===== config.mk =====
export PLATFORM = asap7
export DESIGN_NAME = seq_multiplier
export DESIGN_NICKNAME = d
export VERILOG_FILES = /design/src/rtl/seq_multiplier_pkg.sv /design/src/rtl/seq_multiplier_datapath.sv /design/src/rtl/seq_multiplier.sv
export SDC_FILE = /design/constraint.sdc
export NUM_CORES = 1
export LEC_CHECK = 0
export ABC_AREA = 0
export BUFFER_PORTS_ARGS = -buffer_cell BUFx2_ASAP7_75t_R
export CORE_MARGIN = 1
export CORE_UTILIZATION = 45
export CORNER = BC
export DETAILED_ROUTE_END_ITERATION = 8
export GPL_TIMING_DRIVEN = 0
export PLACE_DENSITY_LB_ADDON = 0.12
export SYNTH_ARGS = -nofsm -noshare
export SYNTH_HDL_FRONTEND = slang
export SYNTH_HIERARCHICAL = 1
export SYNTH_MINIMUM_KEEP_SIZE = 0
export SYNTH_SLANG_ARGS = --single-unit

===== constraint.sdc =====
# times in ps, capacitances in fF
create_clock -name clk -period 528 [get_ports clk]
set_clock_uncertainty 15 [all_clocks]
set_input_delay 26.4 -clock clk [delete_from_list [all_inputs] [get_ports clk]]
set_output_delay 26.4 -clock clk [all_outputs]
set_load 1 [all_outputs]

===== src/rtl/seq_multiplier_pkg.sv =====
// Shared constants for the seq_multiplier block: state encoding and the
// default operand/product widths used alongside the A/B/O register file.
package seq_multiplier_pkg;

    localparam int DEFAULT_INPUT_WIDTH  = 4;
    localparam int DEFAULT_OUTPUT_WIDTH = 8;

    typedef enum logic [1:0] {
        IDLE = 2'b00,
        RUN  = 2'b01,
        DONE = 2'b10
    } state_t;

endpackage


===== src/rtl/seq_multiplier_datapath.sv =====
// Shift-and-add datapath: accumulator, shifting multiplicand/multiplier and
// step counter, driven by load/step controls from the seq_multiplier FSM.
module mult_datapath
    import seq_multiplier_pkg::*;
#(
    parameter int INPUT_WIDTH  = DEFAULT_INPUT_WIDTH,
    parameter int OUTPUT_WIDTH = DEFAULT_OUTPUT_WIDTH
) (
    input  logic                    clk,
    input  logic                    reset,
    input  logic                    load,
    input  logic                    step,
    input  logic [INPUT_WIDTH-1:0]  a_in,
    input  logic [INPUT_WIDTH-1:0]  b_in,
    output logic [OUTPUT_WIDTH-1:0] acc,
    output logic                    last_step
);

    localparam int CNT_WIDTH = (INPUT_WIDTH > 1) ? $clog2(INPUT_WIDTH) : 1;

    logic [OUTPUT_WIDTH-1:0] mcand;
    logic [INPUT_WIDTH-1:0]  mplier;
    logic [CNT_WIDTH-1:0]    cnt;

    // Each step consumes one multiplier bit; acc holds between transactions.
    always_ff @(posedge clk) begin
        if (reset) begin
            acc    <= '0;
            mcand  <= '0;
            mplier <= '0;
            cnt    <= '0;
        end else if (load) begin
            acc    <= '0;
            mcand  <= {{(OUTPUT_WIDTH-INPUT_WIDTH){1'b0}}, a_in};
            mplier <= b_in;
            cnt    <= '0;
        end else if (step) begin
            if (mplier[0]) begin
                acc <= acc + mcand;
            end
            mcand  <= mcand << 1;
            mplier <= mplier >> 1;
            cnt    <= cnt + CNT_WIDTH'(1);
        end
    end

    assign last_step = (cnt == CNT_WIDTH'(INPUT_WIDTH-1));

endmodule


===== src/rtl/seq_multiplier.sv =====
// Sequential unsigned multiplier: accepts A/B on start, iterates one partial
// product per cycle, then pulses done to load the product into the O register.
module seq_multiplier
    import seq_multiplier_pkg::*;
#(
    parameter int INPUT_WIDTH  = DEFAULT_INPUT_WIDTH,
    parameter int OUTPUT_WIDTH = DEFAULT_OUTPUT_WIDTH
) (
    input  logic                    clk,
    input  logic                    reset,
    input  logic                    start,
    input  logic [INPUT_WIDTH-1:0]  a_in,
    input  logic [INPUT_WIDTH-1:0]  b_in,
    output logic                    busy,
    output logic                    done,
    output logic [OUTPUT_WIDTH-1:0] product
);

    generate
        if (OUTPUT_WIDTH != 2*INPUT_WIDTH) begin : g_width_check
            $error("seq_multiplier: OUTPUT_WIDTH must equal 2*INPUT_WIDTH");
        end
    endgenerate

    state_t state;
    logic   load;
    logic   step;
    logic   last_step;

    assign load = (state == IDLE) && start;
    assign step = (state == RUN);

    mult_datapath #(
        .INPUT_WIDTH (INPUT_WIDTH),
        .OUTPUT_WIDTH(OUTPUT_WIDTH)
    ) u_datapath (
        .clk      (clk),
        .reset    (reset),
        .load     (load),
        .step     (step),
        .a_in     (a_in),
        .b_in     (b_in),
        .acc      (product),
        .last_step(last_step)
    );

    // busy and done are registered alongside the state so they track it exactly.
    always_ff @(posedge clk) begin
        if (reset) begin
            state <= IDLE;
            busy  <= 1'b0;
            done  <= 1'b0;
        end else begin
            case (state)
                IDLE: begin
                    done <= 1'b0;
                    if (start) begin
                        state <= RUN;
                        busy  <= 1'b1;
                    end
                end
                RUN: begin
                    if (last_step) begin
                        state <= DONE;
                        done  <= 1'b1;
                    end
                end
                DONE: begin
                    state <= IDLE;
                    busy  <= 1'b0;
                    done  <= 1'b0;
                end
                default: begin
                    state <= IDLE;
                    busy  <= 1'b0;
                    done  <= 1'b0;
                end
            endcase
        end
    end

endmodule


# ---- Word-level counts from Yosys, hierarchy flattened
# Cells that the tools add are included.
dict set report totals {
  reg_bits 26
  in_bits 11
  output_inout_bits 10
  elab_cells 32
}
dict set report op_classes {
  addsub 2
  eq_ne 4
  muxes 9
  n_bitwise 1
  reduce_logical 8
}
# op count
set op_table {}
lappend op_table {{4-bit two-way mux} 4}
lappend op_table {{8-bit adder} 1}
lappend op_table {{2-bit AND reduction} 3}
lappend op_table {{2-bit two-way mux} 2}
lappend op_table {{2-bit case mux with 2 select lines} 1}
lappend op_table {{2-bit OR reduction} 2}
lappend op_table {{2-bit by 1-bit adder with 2-bit output (second input constant)} 1}
lappend op_table {{2-bit by 1-bit == test with 1-bit output (second input constant)} 1}
lappend op_table {{2-bit == test (second input constant)} 1}
lappend op_table {{2-bit logical NOT} 1}
lappend op_table {{2-bit by 1-bit inequality test with 1-bit output (second input constant)} 1}
lappend op_table {{2-bit inequality test (second input constant)} 1}
lappend op_table {{1-bit case mux with 2 select lines} 1}
lappend op_table {{2-bit nonzero test} 1}
lappend op_table {{1-bit logical AND} 1}
lappend op_table {{1-bit two-way mux} 1}
lappend op_table {{1-bit inverter} 1}

# ---- Logic depth before layout (Yosys ltp)
# Gate-level depths: netlist of run 1.
dict set report depth {
  depth_word 3
  depth_mapped 9
  ltp_nobuf 8
}

# ---- By module
# The synthesis of run 1 kept the hierarchy.
# mod n_inst cells_each area_each_um2 seq_area_each_um2
set modules_own_cells {}
lappend modules_own_cells {mult_datapath 1 167 20.397 6.415}
lappend modules_own_cells {seq_multiplier 1 18 2.274 1.166}

# ---- Worst setup path before layout of run 1
# OpenSTA, ideal clock, no wires.
dict set report synth_timing {
  path_kind {flip-flop to flip-flop}
  start {register u_datapath.mcand[0]}
  end {register u_datapath.acc[6]}
  setup_time_ps 15.1
  arrival_time_ps 206.6
  t_required_ps 497.9
  slack_ps 291.3
  stages_incl_launch_ff 10
  n_path_buf 1
  path_cell_list {DFFHQNx1 -> BUFx3 -> NOR2x1 -> FAx1 -> MAJx2 -> AO21x1 -> OA211x2 -> OR4x1 -> AOI21x1 -> OA21x2}
}
dict set report synth_via {
  elab_chain_cells 1
}
# item line_no
set synth_lines {}
lappend synth_lines {{from (decl)} seq_multiplier_datapath.sv:21} ;# logic [OUTPUT_WIDTH-1:0] mcand;
lappend synth_lines {{from (signal assigned)} seq_multiplier_datapath.sv:34} ;# mcand <= {{(OUTPUT_WIDTH-INPUT_WIDTH){1'b0}}, a_in};
lappend synth_lines {{from (signal assigned)} seq_multiplier_datapath.sv:41} ;# mcand <= mcand << 1;
lappend synth_lines {{8-bit adder} seq_multiplier_datapath.sv:39} ;# acc <= acc + mcand;
lappend synth_lines {{to (signal assigned)} seq_multiplier_datapath.sv:39}
lappend synth_lines {{to (decl)} seq_multiplier_datapath.sv:15} ;# output logic [OUTPUT_WIDTH-1:0] acc,
# Every way passes these cells.
# A chain may end at the register's enable or synchronous reset.

# ---- Worst setup path after layout of run 1
dict set report layout_timing {
  start {register u_datapath.mcand[1]}
  end {register u_datapath.acc[6]}
}
# The elaborated chain is that of the path after synthesis.

==> results of run 1 <==
-- cell families after synthesis --
| family | Yosys count |
|---|---|
| and+or+nand+nor | 68 |
| AOI/OAI and AO/OA | 45 |
| buffers and inverters | 37 |
| DFF | 26 |
| xor gates and xnor gates | 5 |
| adders and majority gates | 4 |
-- Yosys cell counts, drive strengths merged --
cell / n
FA: 1
OA222: 1
OR3: 3
AOI211: 1
AND2: 9
AND5: 1
XNOR2: 3
NAND2: 20
BUF: 12
AOI21: 12
OA21: 7
XOR2: 2
AND3: 14
MAJ: 3
NOR2: 11
AO22: 1
AND4: 4
AO21: 5
OR2: 3
AOI221: 1
OA211: 14
INV: 25
OAI21: 3
DFFHQN: 26
OR4: 3
-- final timing paths --
| path | endpoint | slack [ps] | cells after the start |
|---|---|---|---|
| max | u_datapath/acc[6]$_SDFFE_PP0P_ | 282 | 8 |
| min | state[0]$_SDFFE_PP0P_ | 3 | 4 |
| max reg2reg | u_datapath/acc[6]$_SDFFE_PP0P_ | 282 | 8 |
| min reg2reg | done$_SDFFE_PP0P_ | 33 | 2 |
-- flip-flops by register name, summed over array words and instances, names as in the netlist --
register / count
u_datapath/acc: 8
u_datapath/mcand: 8
u_datapath/mplier: 4
state: 2
u_datapath/cnt: 2
busy: 1
done: 1
-- cells in the final DEF (no fill, tap or decap) --
master,instances
DFFHQNx1,26
AND3x2,1
INVx2,2
OR3x1,3
AND2x2,9
AOI21x1,12
OR2x4,1
OA211x2,14
AOI221x1,1
BUFx8,1
AND5x1,1
BUFx6f,3
AO22x1,1
OAI21x1,3
OR4x1,3
AOI211x1,1
AO21x1,5
AND4x1,4
BUFx2,48
NAND2x1,20
OA222x2,1
INVx1,23
NOR2x1,11
XOR2x2,2
MAJx2,3
BUFx3,2
AND3x1,13
OA21x2,7
XNOR2x2,3
OR2x2,2
FAx1,1
-- power by group --
part	internal, uW	switching (uW)
clock network	7.85	22.1
registers	78.5	3.14
logic	17.6	17.4
total	104	42.6
-- through the flow --
stage                     hold WS [ps]  total power (uW)  util [%]  area (um2)
after detailed placement          27.2               116      54.0        25.6
after global placement            27.0               116      54.0        25.6
after CTS                         2.43               147      57.4        27.2
after global routing              2.64               150      57.4        27.2
final                             3.01               147      57.4        27.2
after floorplan                   14.1               111         -        22.7
-- layer usage --
metal | up-vias | share of wire [%] | track usage (%)
M1 | 703 | - | -
M2 | 904 | 38 | 12.4
M3 | 55 | 53 | 13.3
M4 | 16 | 6.0 | 2.10
M5 | 0 | 2.4 | 1.56
M6 | 0 | 0 | 0
M7 | - | 0 | 0
-- worst min-delay path: cells and delay by family --
| kind | cells | cell delay [ps] |
|---|---|---|
| buffers and inverters | 3 | 30 |
| and+or+nand+nor | 1 | 13 |
-- cell type report --
type,instances,area [um2]
buffer,12,1.22
clock buffer,3,0.219
fill,273,20.2
inverter,25,1.12
multi-input combinational,122,12.7
sequential,26,7.58
tap,50,1.46
timing repair buffer,39,2.84
==> impl_metrics.yaml, run 1 <==
clocking:
  cts_root_buf: "BUFx2"
  postCtsSetupRepairBufs: 0
  cts_buffer_depth: 2
  cts_buffers: 3
  cts_tree: "built"
  htree_num_levels: 1
  clkTransAtPathRegs_ps: 33
  ctsResizeCount: 0
  cts_num_sinks: 26
  clock_latency_ps: 38
  hold_buffers: 19
routing:
  wl_m2_um: 143
  wl_per_cell_um: 1.38
  dr.pass1.iters: 2
  drtIter0Drc: 7
  vias_per_cell: 6.06
  ant_nets: 0
  wl_m3_um: 203
  vias: 1678
  m4WireLength_um: 23
  drt-total-wl_um: 381
  drc: 0
global_route:
  globalRouteOverflowTotal: 0
  grt_max_degree: 14
  first_global_vias: 1624
  track_usage_pct: 6.10
  grt_pass1_wl_um: 647
placement:
  io_buffers: 20
  dp_slack_ps: 281
  gp_congestion: 0.482
  dp.cells: 255
  hpwlAfterDp_um: 290
critical_path:
  path_class: "flop to flop"
  cp_max_fo: 4
  r2r-start: "u_datapath/mcand[1]$_SDFFE_PP0P_"
  required_ps: 544
  arrival_ps: 262
  crit_buf_inv: 1
  startpoint: "u_datapath/mcand[1]$_SDFFE_PP0P_"
  slowest_delay_ps: 50
  critPathTopFamily: "compound AO/OA/AOI/OAI gates"
  cp_slowest_cell: "DFFHQNx1"
  crit_chain: "INVx1 -> FAx1 -> MAJx2 -> AO21x1 -> OA211x2 -> OR4x1 -> AOI21x1 -> OA21x2"
  crit_path_end_kind: "flop"
  cp-start-kind: "flop"
floorplanning:
  die_y_um: 9.10
  num_io_pins: 21
  die_area_um2: 82.8
  die_w_um: 9.10
  core_um2: 47.4
  start_util_pct: 47.8
  placementRows: 25
worst_hold_path:
  holdCritPathClass: "input pin to flop"
  hp-start: "reset"
layout:
  num_antenna_cells: 0
  final_nets: 241
  drive_gt1_share_pct: 43.6
  stdcell_count: 277
  area_growth_pct: 19.9
run:
  maxCapViolCount: 0
timing:
  setup_ws_ps: 282
  fmax_mhz: 4060
  fin_crit_ps: 246
  worstMarginPinSlew_ps: 49.3
  fin_crit_sh_pct: 46.7
  max_slew_margin_pct: 84.6
  slew_violations: 0
  rsz0062_at_grt: "false"
  finalSetupViolCount: 0
  hold_viol: 0
  setup-tns-final_ps: 0
logic_synthesis:
  synth_area_leaders: "DFFHQNx1 33%, NAND2x1 7.7%, OA211x2 7.2%, AOI21x1 6.2%, AND3x1 5.0%"
  syn_area_um2: 22.7
  ys_warn_count: 33
  yosysUniqueCellTypes: 31
  synth-compound-area-share_pct: 23.0
  avgSynthCellArea_um2: 0.123
  ys_ff_latch: 26
  synth_xor_area_share_pct: 3.54
  yosys.area.top_type_share_pct: 33.4
  syn_inst: 185
  synthAdderAreaFrac_pct: 2.64
  synth_top_area_cell: "DFFHQNx1"
  syn_nets: 197
  yosysSeqAreaShare_pct: 33.4
  synth_comb_area_leader: "simple AND/OR/NAND/NOR gates"
  synth-simple-area-share_pct: 27.0
power:
  p_per_area_mw_per_mm2: 5390
  power.leakage_uw: 0.0178
  ir_drop_mv: 1.22
outcome:
  status: "complete, no violations"
No activity file was read; power rests on OpenSTA's default activity.
==> run 2, diff against run 1 <==
==> constraint.sdc (replaced) <==
# times in ps, capacitances in fF
create_clock -name clk -period 220 [get_ports clk]
set_clock_uncertainty 15 [all_clocks]
set_input_delay 11 -clock clk [delete_from_list [all_inputs] [get_ports clk]]
set_output_delay 11 -clock clk [all_outputs]
set_load 1 [all_outputs]
==> impl_metrics.yaml, run 2 (synthesized netlist as in run 1, its figures left out) <==
critical_path:
  slowest_delay_ps: 39
  arrival_ps: 245
  cp-start-kind: "flop"
  crit_chain: "BUFx3 -> NOR2x2 -> FAx1 -> MAJx2 -> AO21x1 -> OA211x2 -> OR4x1 -> AOI21x1 -> OA21x2"
  cp_max_fo: 2
  r2r_setup_slack_ps: -10
  required_ps: 235
  crit_path_end_kind: "flop"
  path_class: "flop to flop"
  cp_slowest_cell: "DFFHQNx1"
routing:
  dr.pass1.iters: 2
  drc: 0
  drtIter0Drc: 39
  m4WireLength_um: 26
  wl_m2_um: 151
  vias: 1750
  wl_per_cell_um: 1.36
  vias_per_cell: 5.87
  wl_m3_um: 215
  ant_nets: 0
  drt-total-wl_um: 406
floorplanning:
  die_w_um: 9.10
  num_io_pins: 21
  die_area_um2: 82.8
  start_util_pct: 47.8
  core_um2: 47.4
  placementRows: 25
  die_y_um: 9.10
timing:
  fin_crit_sh_pct: 105
  fmax_mhz: 4350
  slew_violations: 0
  rsz0062_at_grt: "true"
  setup_ws_ps: -9.93
  finalSetupViolCount: 2
  worstMarginPinSlew_ps: 49.6
  max_slew_margin_pct: 84.5
  fin_crit_ps: 230
  setup-tns-final_ps: -11.7
  hold_viol: 0
power:
  power_frac_comb_pct: 25.8
  finalPower_uw: 379
  p_per_area_mw_per_mm2: 13100
  ir_drop_mv: 3.40
  swShare_pct: 28.8
  p_switching_uw: 109
  power.leakage_uw: 0.0194
  clkPwrFrac_pct: 22.5
  intPower_uw: 270
  seq_power_share_pct: 51.7
placement:
  hpwlAfterDp_um: 291
  place_area_um2: 25.7
  io_buffers: 20
  gp_congestion: 0.484
clocking:
  cts_buffers: 3
  clkTransAtPathRegs_ps: 33
  cts_root_buf: "BUFx2"
  cts_buffer_depth: 2
  htree_num_levels: 1
  cts_num_sinks: 26
  clock_latency_ps: 38
  cts_tree: "built"
layout:
  final_core_util_pct: 61.0
  num-fill-cells: 253
  drive_gt1_share_pct: 50.0
  num_antenna_cells: 0
  final_nets: 261
  area_growth_pct: 27.6
  final_cell_mix: "64 x BUFx2, 25 x DFFHQNx1, 21 x INVx1, 20 x NAND2x1, 14 x OA211x2"
  top_regs: "u_datapath/acc (8), u_datapath/mcand (8), u_datapath/mplier (4)"
  final_common_cell: "BUFx2"
  fin_area_um2: 28.9
run:
  maxCapViolCount: 0
global_route:
  first_global_vias: 1707
  grt_max_degree: 15
  grt_pass1_wl_um: 698
  globalRouteOverflowTotal: 0
  track_usage_pct: 6.67
outcome:
  violations: "setup timing"
  status: "complete, but fails checks"
worst_hold_path:
  holdCritPathClass: "input pin to flop"
run 2: cell types whose count changed in the layout (fill, tap and decap cells not counted), sizes merged:
cell / delta
BUF: +21
run 2: critical path, delay by kind of cell (launching register included):
kind	cells	cell delay, ps
AO/OA/AOI/OAI	4	74
adder cells (fa/ha/maj)	2	40
buffers and inverters	1	16
flip-flops	1	39
AND/OR/NAND/NOR	2	37
run 2: per-stage QoR:
stage	hold WS, ps	worst slack [ps]	std cells
2_1_floorplan	-1.28	-9.35	185
3_3_place_gp	11.6	-15.7	255
3_5_place_dp	12.0	-18.3	255
4_1_cts	1.02	-14.6	298
5_1_grt	2.88	-17.9	298
6_report	3.12	-9.93	298
run 2: cell type report:
type                            count  area (um2)  share of cell area, %
Clock buffer                        4       0.335                   1.16
Buffer                             12        1.22                   4.23
Multi-Input combinational cell    122        12.8                   44.3
Timing Repair Buffer               59        4.36                   15.1
Tap cell                           50        1.46                   5.04
Inverter                           25        1.15                   3.98
Sequential cell                    26        7.60                   26.3
run 2: power groups by stage:
stage,Sequential (uW),Clock (uW),Combinational (uW)
after floorplan,202,0,65.5
after global placement,203,0,75.9
after detailed placement,203,0,76.8
after CTS,196,86.5,96.9
after global routing,196,89.9,102
final,196,85.4,97.6
run 2: repair_timing:
| action | CTS | global route |
|---|---|---|
| setup endpoints to repair | 2 | 3 |
| endpoints found under the hold margin | 12 | 0 |
| gates cloned | 0 | 0 |
| setup buffers | 4 | 0 |
| pin swaps | 2 | 2 |
| gates resized for setup | 0 | 1 |
| hold buffers | 35 | 0 |
run 2: final timing paths:
kind	startpoint	end	depth (start not counted)
setup reg to reg	u_datapath/mcand[0]$_SDFFE_PP0P_	u_datapath/acc[6]$_SDFFE_PP0P_	9
hold reg to reg	state[1]$_SDFFE_PP0P_	busy$_SDFFE_PP0P_	1
setup / recovery	u_datapath/mcand[0]$_SDFFE_PP0P_	u_datapath/acc[6]$_SDFFE_PP0P_	9
hold / removal	reset	u_datapath/mcand[3]$_SDFFE_PP0P_	4
run 2: per-layer routing:
metal	vias up	track usage, %	share of wire, %
M1	744	-	-
M2	935	13.7	37
M3	57	14.6	53
M4	14	1.95	6.4
M5	0	1.83	3.2
M6	0	0	0
M7	-	0	0
==> run 3, diff against run 2 <==
--- a/config.mk
+++ b/config.mk
@@ -8,7 +8,7 @@
 export ABC_AREA = 0
 export BUFFER_PORTS_ARGS = -buffer_cell BUFx2_ASAP7_75t_R
 export CORE_MARGIN = 1
-export CORE_UTILIZATION = 45
+export CORE_UTILIZATION = 52
 export CORNER = BC
 export DETAILED_ROUTE_END_ITERATION = 8
 export GPL_TIMING_DRIVEN = 0
==> constraint.sdc (replaced) <==
# times in ps, capacitances in fF
create_clock -name clk -period 210 [get_ports clk]
set_clock_uncertainty 15 [all_clocks]
set_input_delay 10.5 -clock clk [delete_from_list [all_inputs] [get_ports clk]]
set_output_delay 10.5 -clock clk [all_outputs]
set_load 1 [all_outputs]
==> impl_metrics.yaml, run 3 (synthesized netlist as in run 1, its figures left out) <==
critical_path:
  cp_max_fo: 2
  rr_endpoint: "u_datapath/acc[6]$_SDFFE_PP0P_"
  r2r-start: "u_datapath/acc[0]$_SDFFE_PP0P_"
  required_ps: 225
  path_class: "flop to flop"
  cp-start-kind: "flop"
  r2r_cells: 8
  r2r_setup_slack_ps: -17
  crit_path_end_kind: "flop"
  arrival_ps: 241
  startpoint: "u_datapath/acc[0]$_SDFFE_PP0P_"
layout:
  final_nets: 261
  area_growth_pct: 27.5
  fin_area_um2: 28.9
  num-fill-cells: 211
  final_common_cell: "BUFx2"
  stdcell_count: 296
  drive_gt1_share_pct: 50.0
  num_antenna_cells: 0
  top_regs: "u_datapath/acc (8), u_datapath/mcand (8), u_datapath/mplier (4)"
  multi_input_area_um2: 12.8
  final-seq-area_um2: 7.60
  final_core_util_pct: 68.3
  final_cell_mix: "62 x BUFx2, 25 x DFFHQNx1, 21 x INVx1, 20 x NAND2x1, 14 x OA211x2"
clocking:
  clkTransAtPathRegs_ps: 33
  cts_buffer_depth: 2
  cts_num_sinks: 26
  cts_tree: "built"
  htree_num_levels: 1
  clock_latency_ps: 38
  cts_buffers: 3
  cts_root_buf: "BUFx2"
routing:
  drtIter0Drc: 39
  vias: 1758
  m4WireLength_um: 27
  drc: 0
  wl_per_cell_um: 1.29
  wl_m3_um: 195
  vias_per_cell: 5.94
  ant_nets: 0
  drt-total-wl_um: 382
  wl_m2_um: 149
  dr.pass1.iters: 2
power:
  p_per_area_mw_per_mm2: 13400
  ir_drop_mv: 2.97
  finalPower_uw: 388
  power.leakage_uw: 0.0196
global_route:
  first_global_vias: 1664
  grt_max_degree: 15
  grt_pass1_wl_um: 674
  globalRouteOverflowTotal: 0
  track_usage_pct: 6.77
timing:
  fin_crit_sh_pct: 108
  rsz0062_at_grt: "true"
  slew_violations: 0
  hold_viol: 0
  worstMarginPinSlew_ps: 50.7
  fin_crit_ps: 227
  setup-tns-final_ps: -28.5
  max_slew_margin_pct: 84.1
  setup_ws_ps: -16.6
  finalSetupViolCount: 3
  fmax_mhz: 4410
worst_hold_path:
  hp-start: "b_in[1]"
  min_path_cells: 6
  holdCritPathClass: "input pin to flop"
  worst_hold_path.endpoint: "u_datapath/mplier[1]$_SDFFE_PP0P_"
floorplanning:
  die_area_um2: 74.0
  core_um2: 42.3
  num_io_pins: 21
  start_util_pct: 53.5
  die_y_um: 8.60
  die_w_um: 8.60
  placementRows: 24
outcome:
  status: "complete, but fails checks"
  violations: "setup timing"
placement:
  io_buffers: 20
  gp_congestion: 0.479
  hpwlAfterDp_um: 282
  place_area_um2: 25.6
  dp.cells: 253
run:
  maxCapViolCount: 0
[run 3: cell types whose count changed in the layout (fill, tap and decap cells not counted)]
cell / before / now
BUFx2: 64 / 62
BUFx3: 6 / 8
[run 3: area by class of cell]
class	instances	area share, %
inverters	25	3.99
multi-input cells	122	44.3
clock buffers	4	1.01
flip-flops and latches	26	26.3
well taps	48	4.84
plain buffers	11	3.99
repair buffers	60	15.6
[run 3: per-stage QoR]
step,hold WS [ps],setup slack (ps)
global route,2.98,-21.8
finish,3.65,-16.6
detailed placement,11.4,-26.8
CTS,2.47,-19.1
global placement,11.1,-24.6
floorplan,-1.78,-19.2
[run 3: what timing repair did]
action / in CTS / in global routing
endpoints found under the setup margin: 3 / 8
pin swaps: 2 / 3
hold endpoints to repair: 12 / 0
resized for setup: 0 / 2
setup buffers: 6 / 1
hold buffers: 33 / 0
[run 3: metal layers]
metal | global-route usage (%) | share of wire, % | up-vias
M4 | 1.81 | 7.1 | 12
M5 | 2.01 | 2.4 | 0
M7 | 0 | 0 | -
M6 | 0 | 0 | 0
M1 | - | - | 744
M2 | 14.8 | 39 | 924
M3 | 14.0 | 51 | 78
[run 3: how the worst max path moves through the flow]
| stage | end | cells after the start | slack (ps) |
|---|---|---|---|
| 5_1_grt | u_datapath/acc[6]$_SDFFE_PP0P_ | 8 | -22 |
| 6_report | u_datapath/acc[6]$_SDFFE_PP0P_ | 8 | -17 |
| 3_3_place_gp | u_datapath/acc[6]$_SDFFE_PP0P_ | 8 | -25 |
| 2_1_floorplan | u_datapath/acc[6]$_SDFFE_PP0P_ | 8 | -19 |
| 3_5_place_dp | u_datapath/acc[6]$_SDFFE_PP0P_ | 8 | -27 |
| 4_1_cts | u_datapath/acc[6]$_SDFFE_PP0P_ | 9 | -19 |
[run 3: critical path: stages (launching register included)]
cell and delay, ps:
DFFHQNx2 51, NOR2x2 11, FAx1 17, MAJx2 23
AO21x1 17, OA211x2 29, OR4x1 29, AOI21x1 9
OA21x2 16
[run 3: power by group]
part           internal, uW  switching, uW  total (uW)
registers               197           7.97         205
clock network          25.7           57.1        82.8
logic                  53.0           47.0         100
total                   276            112         388
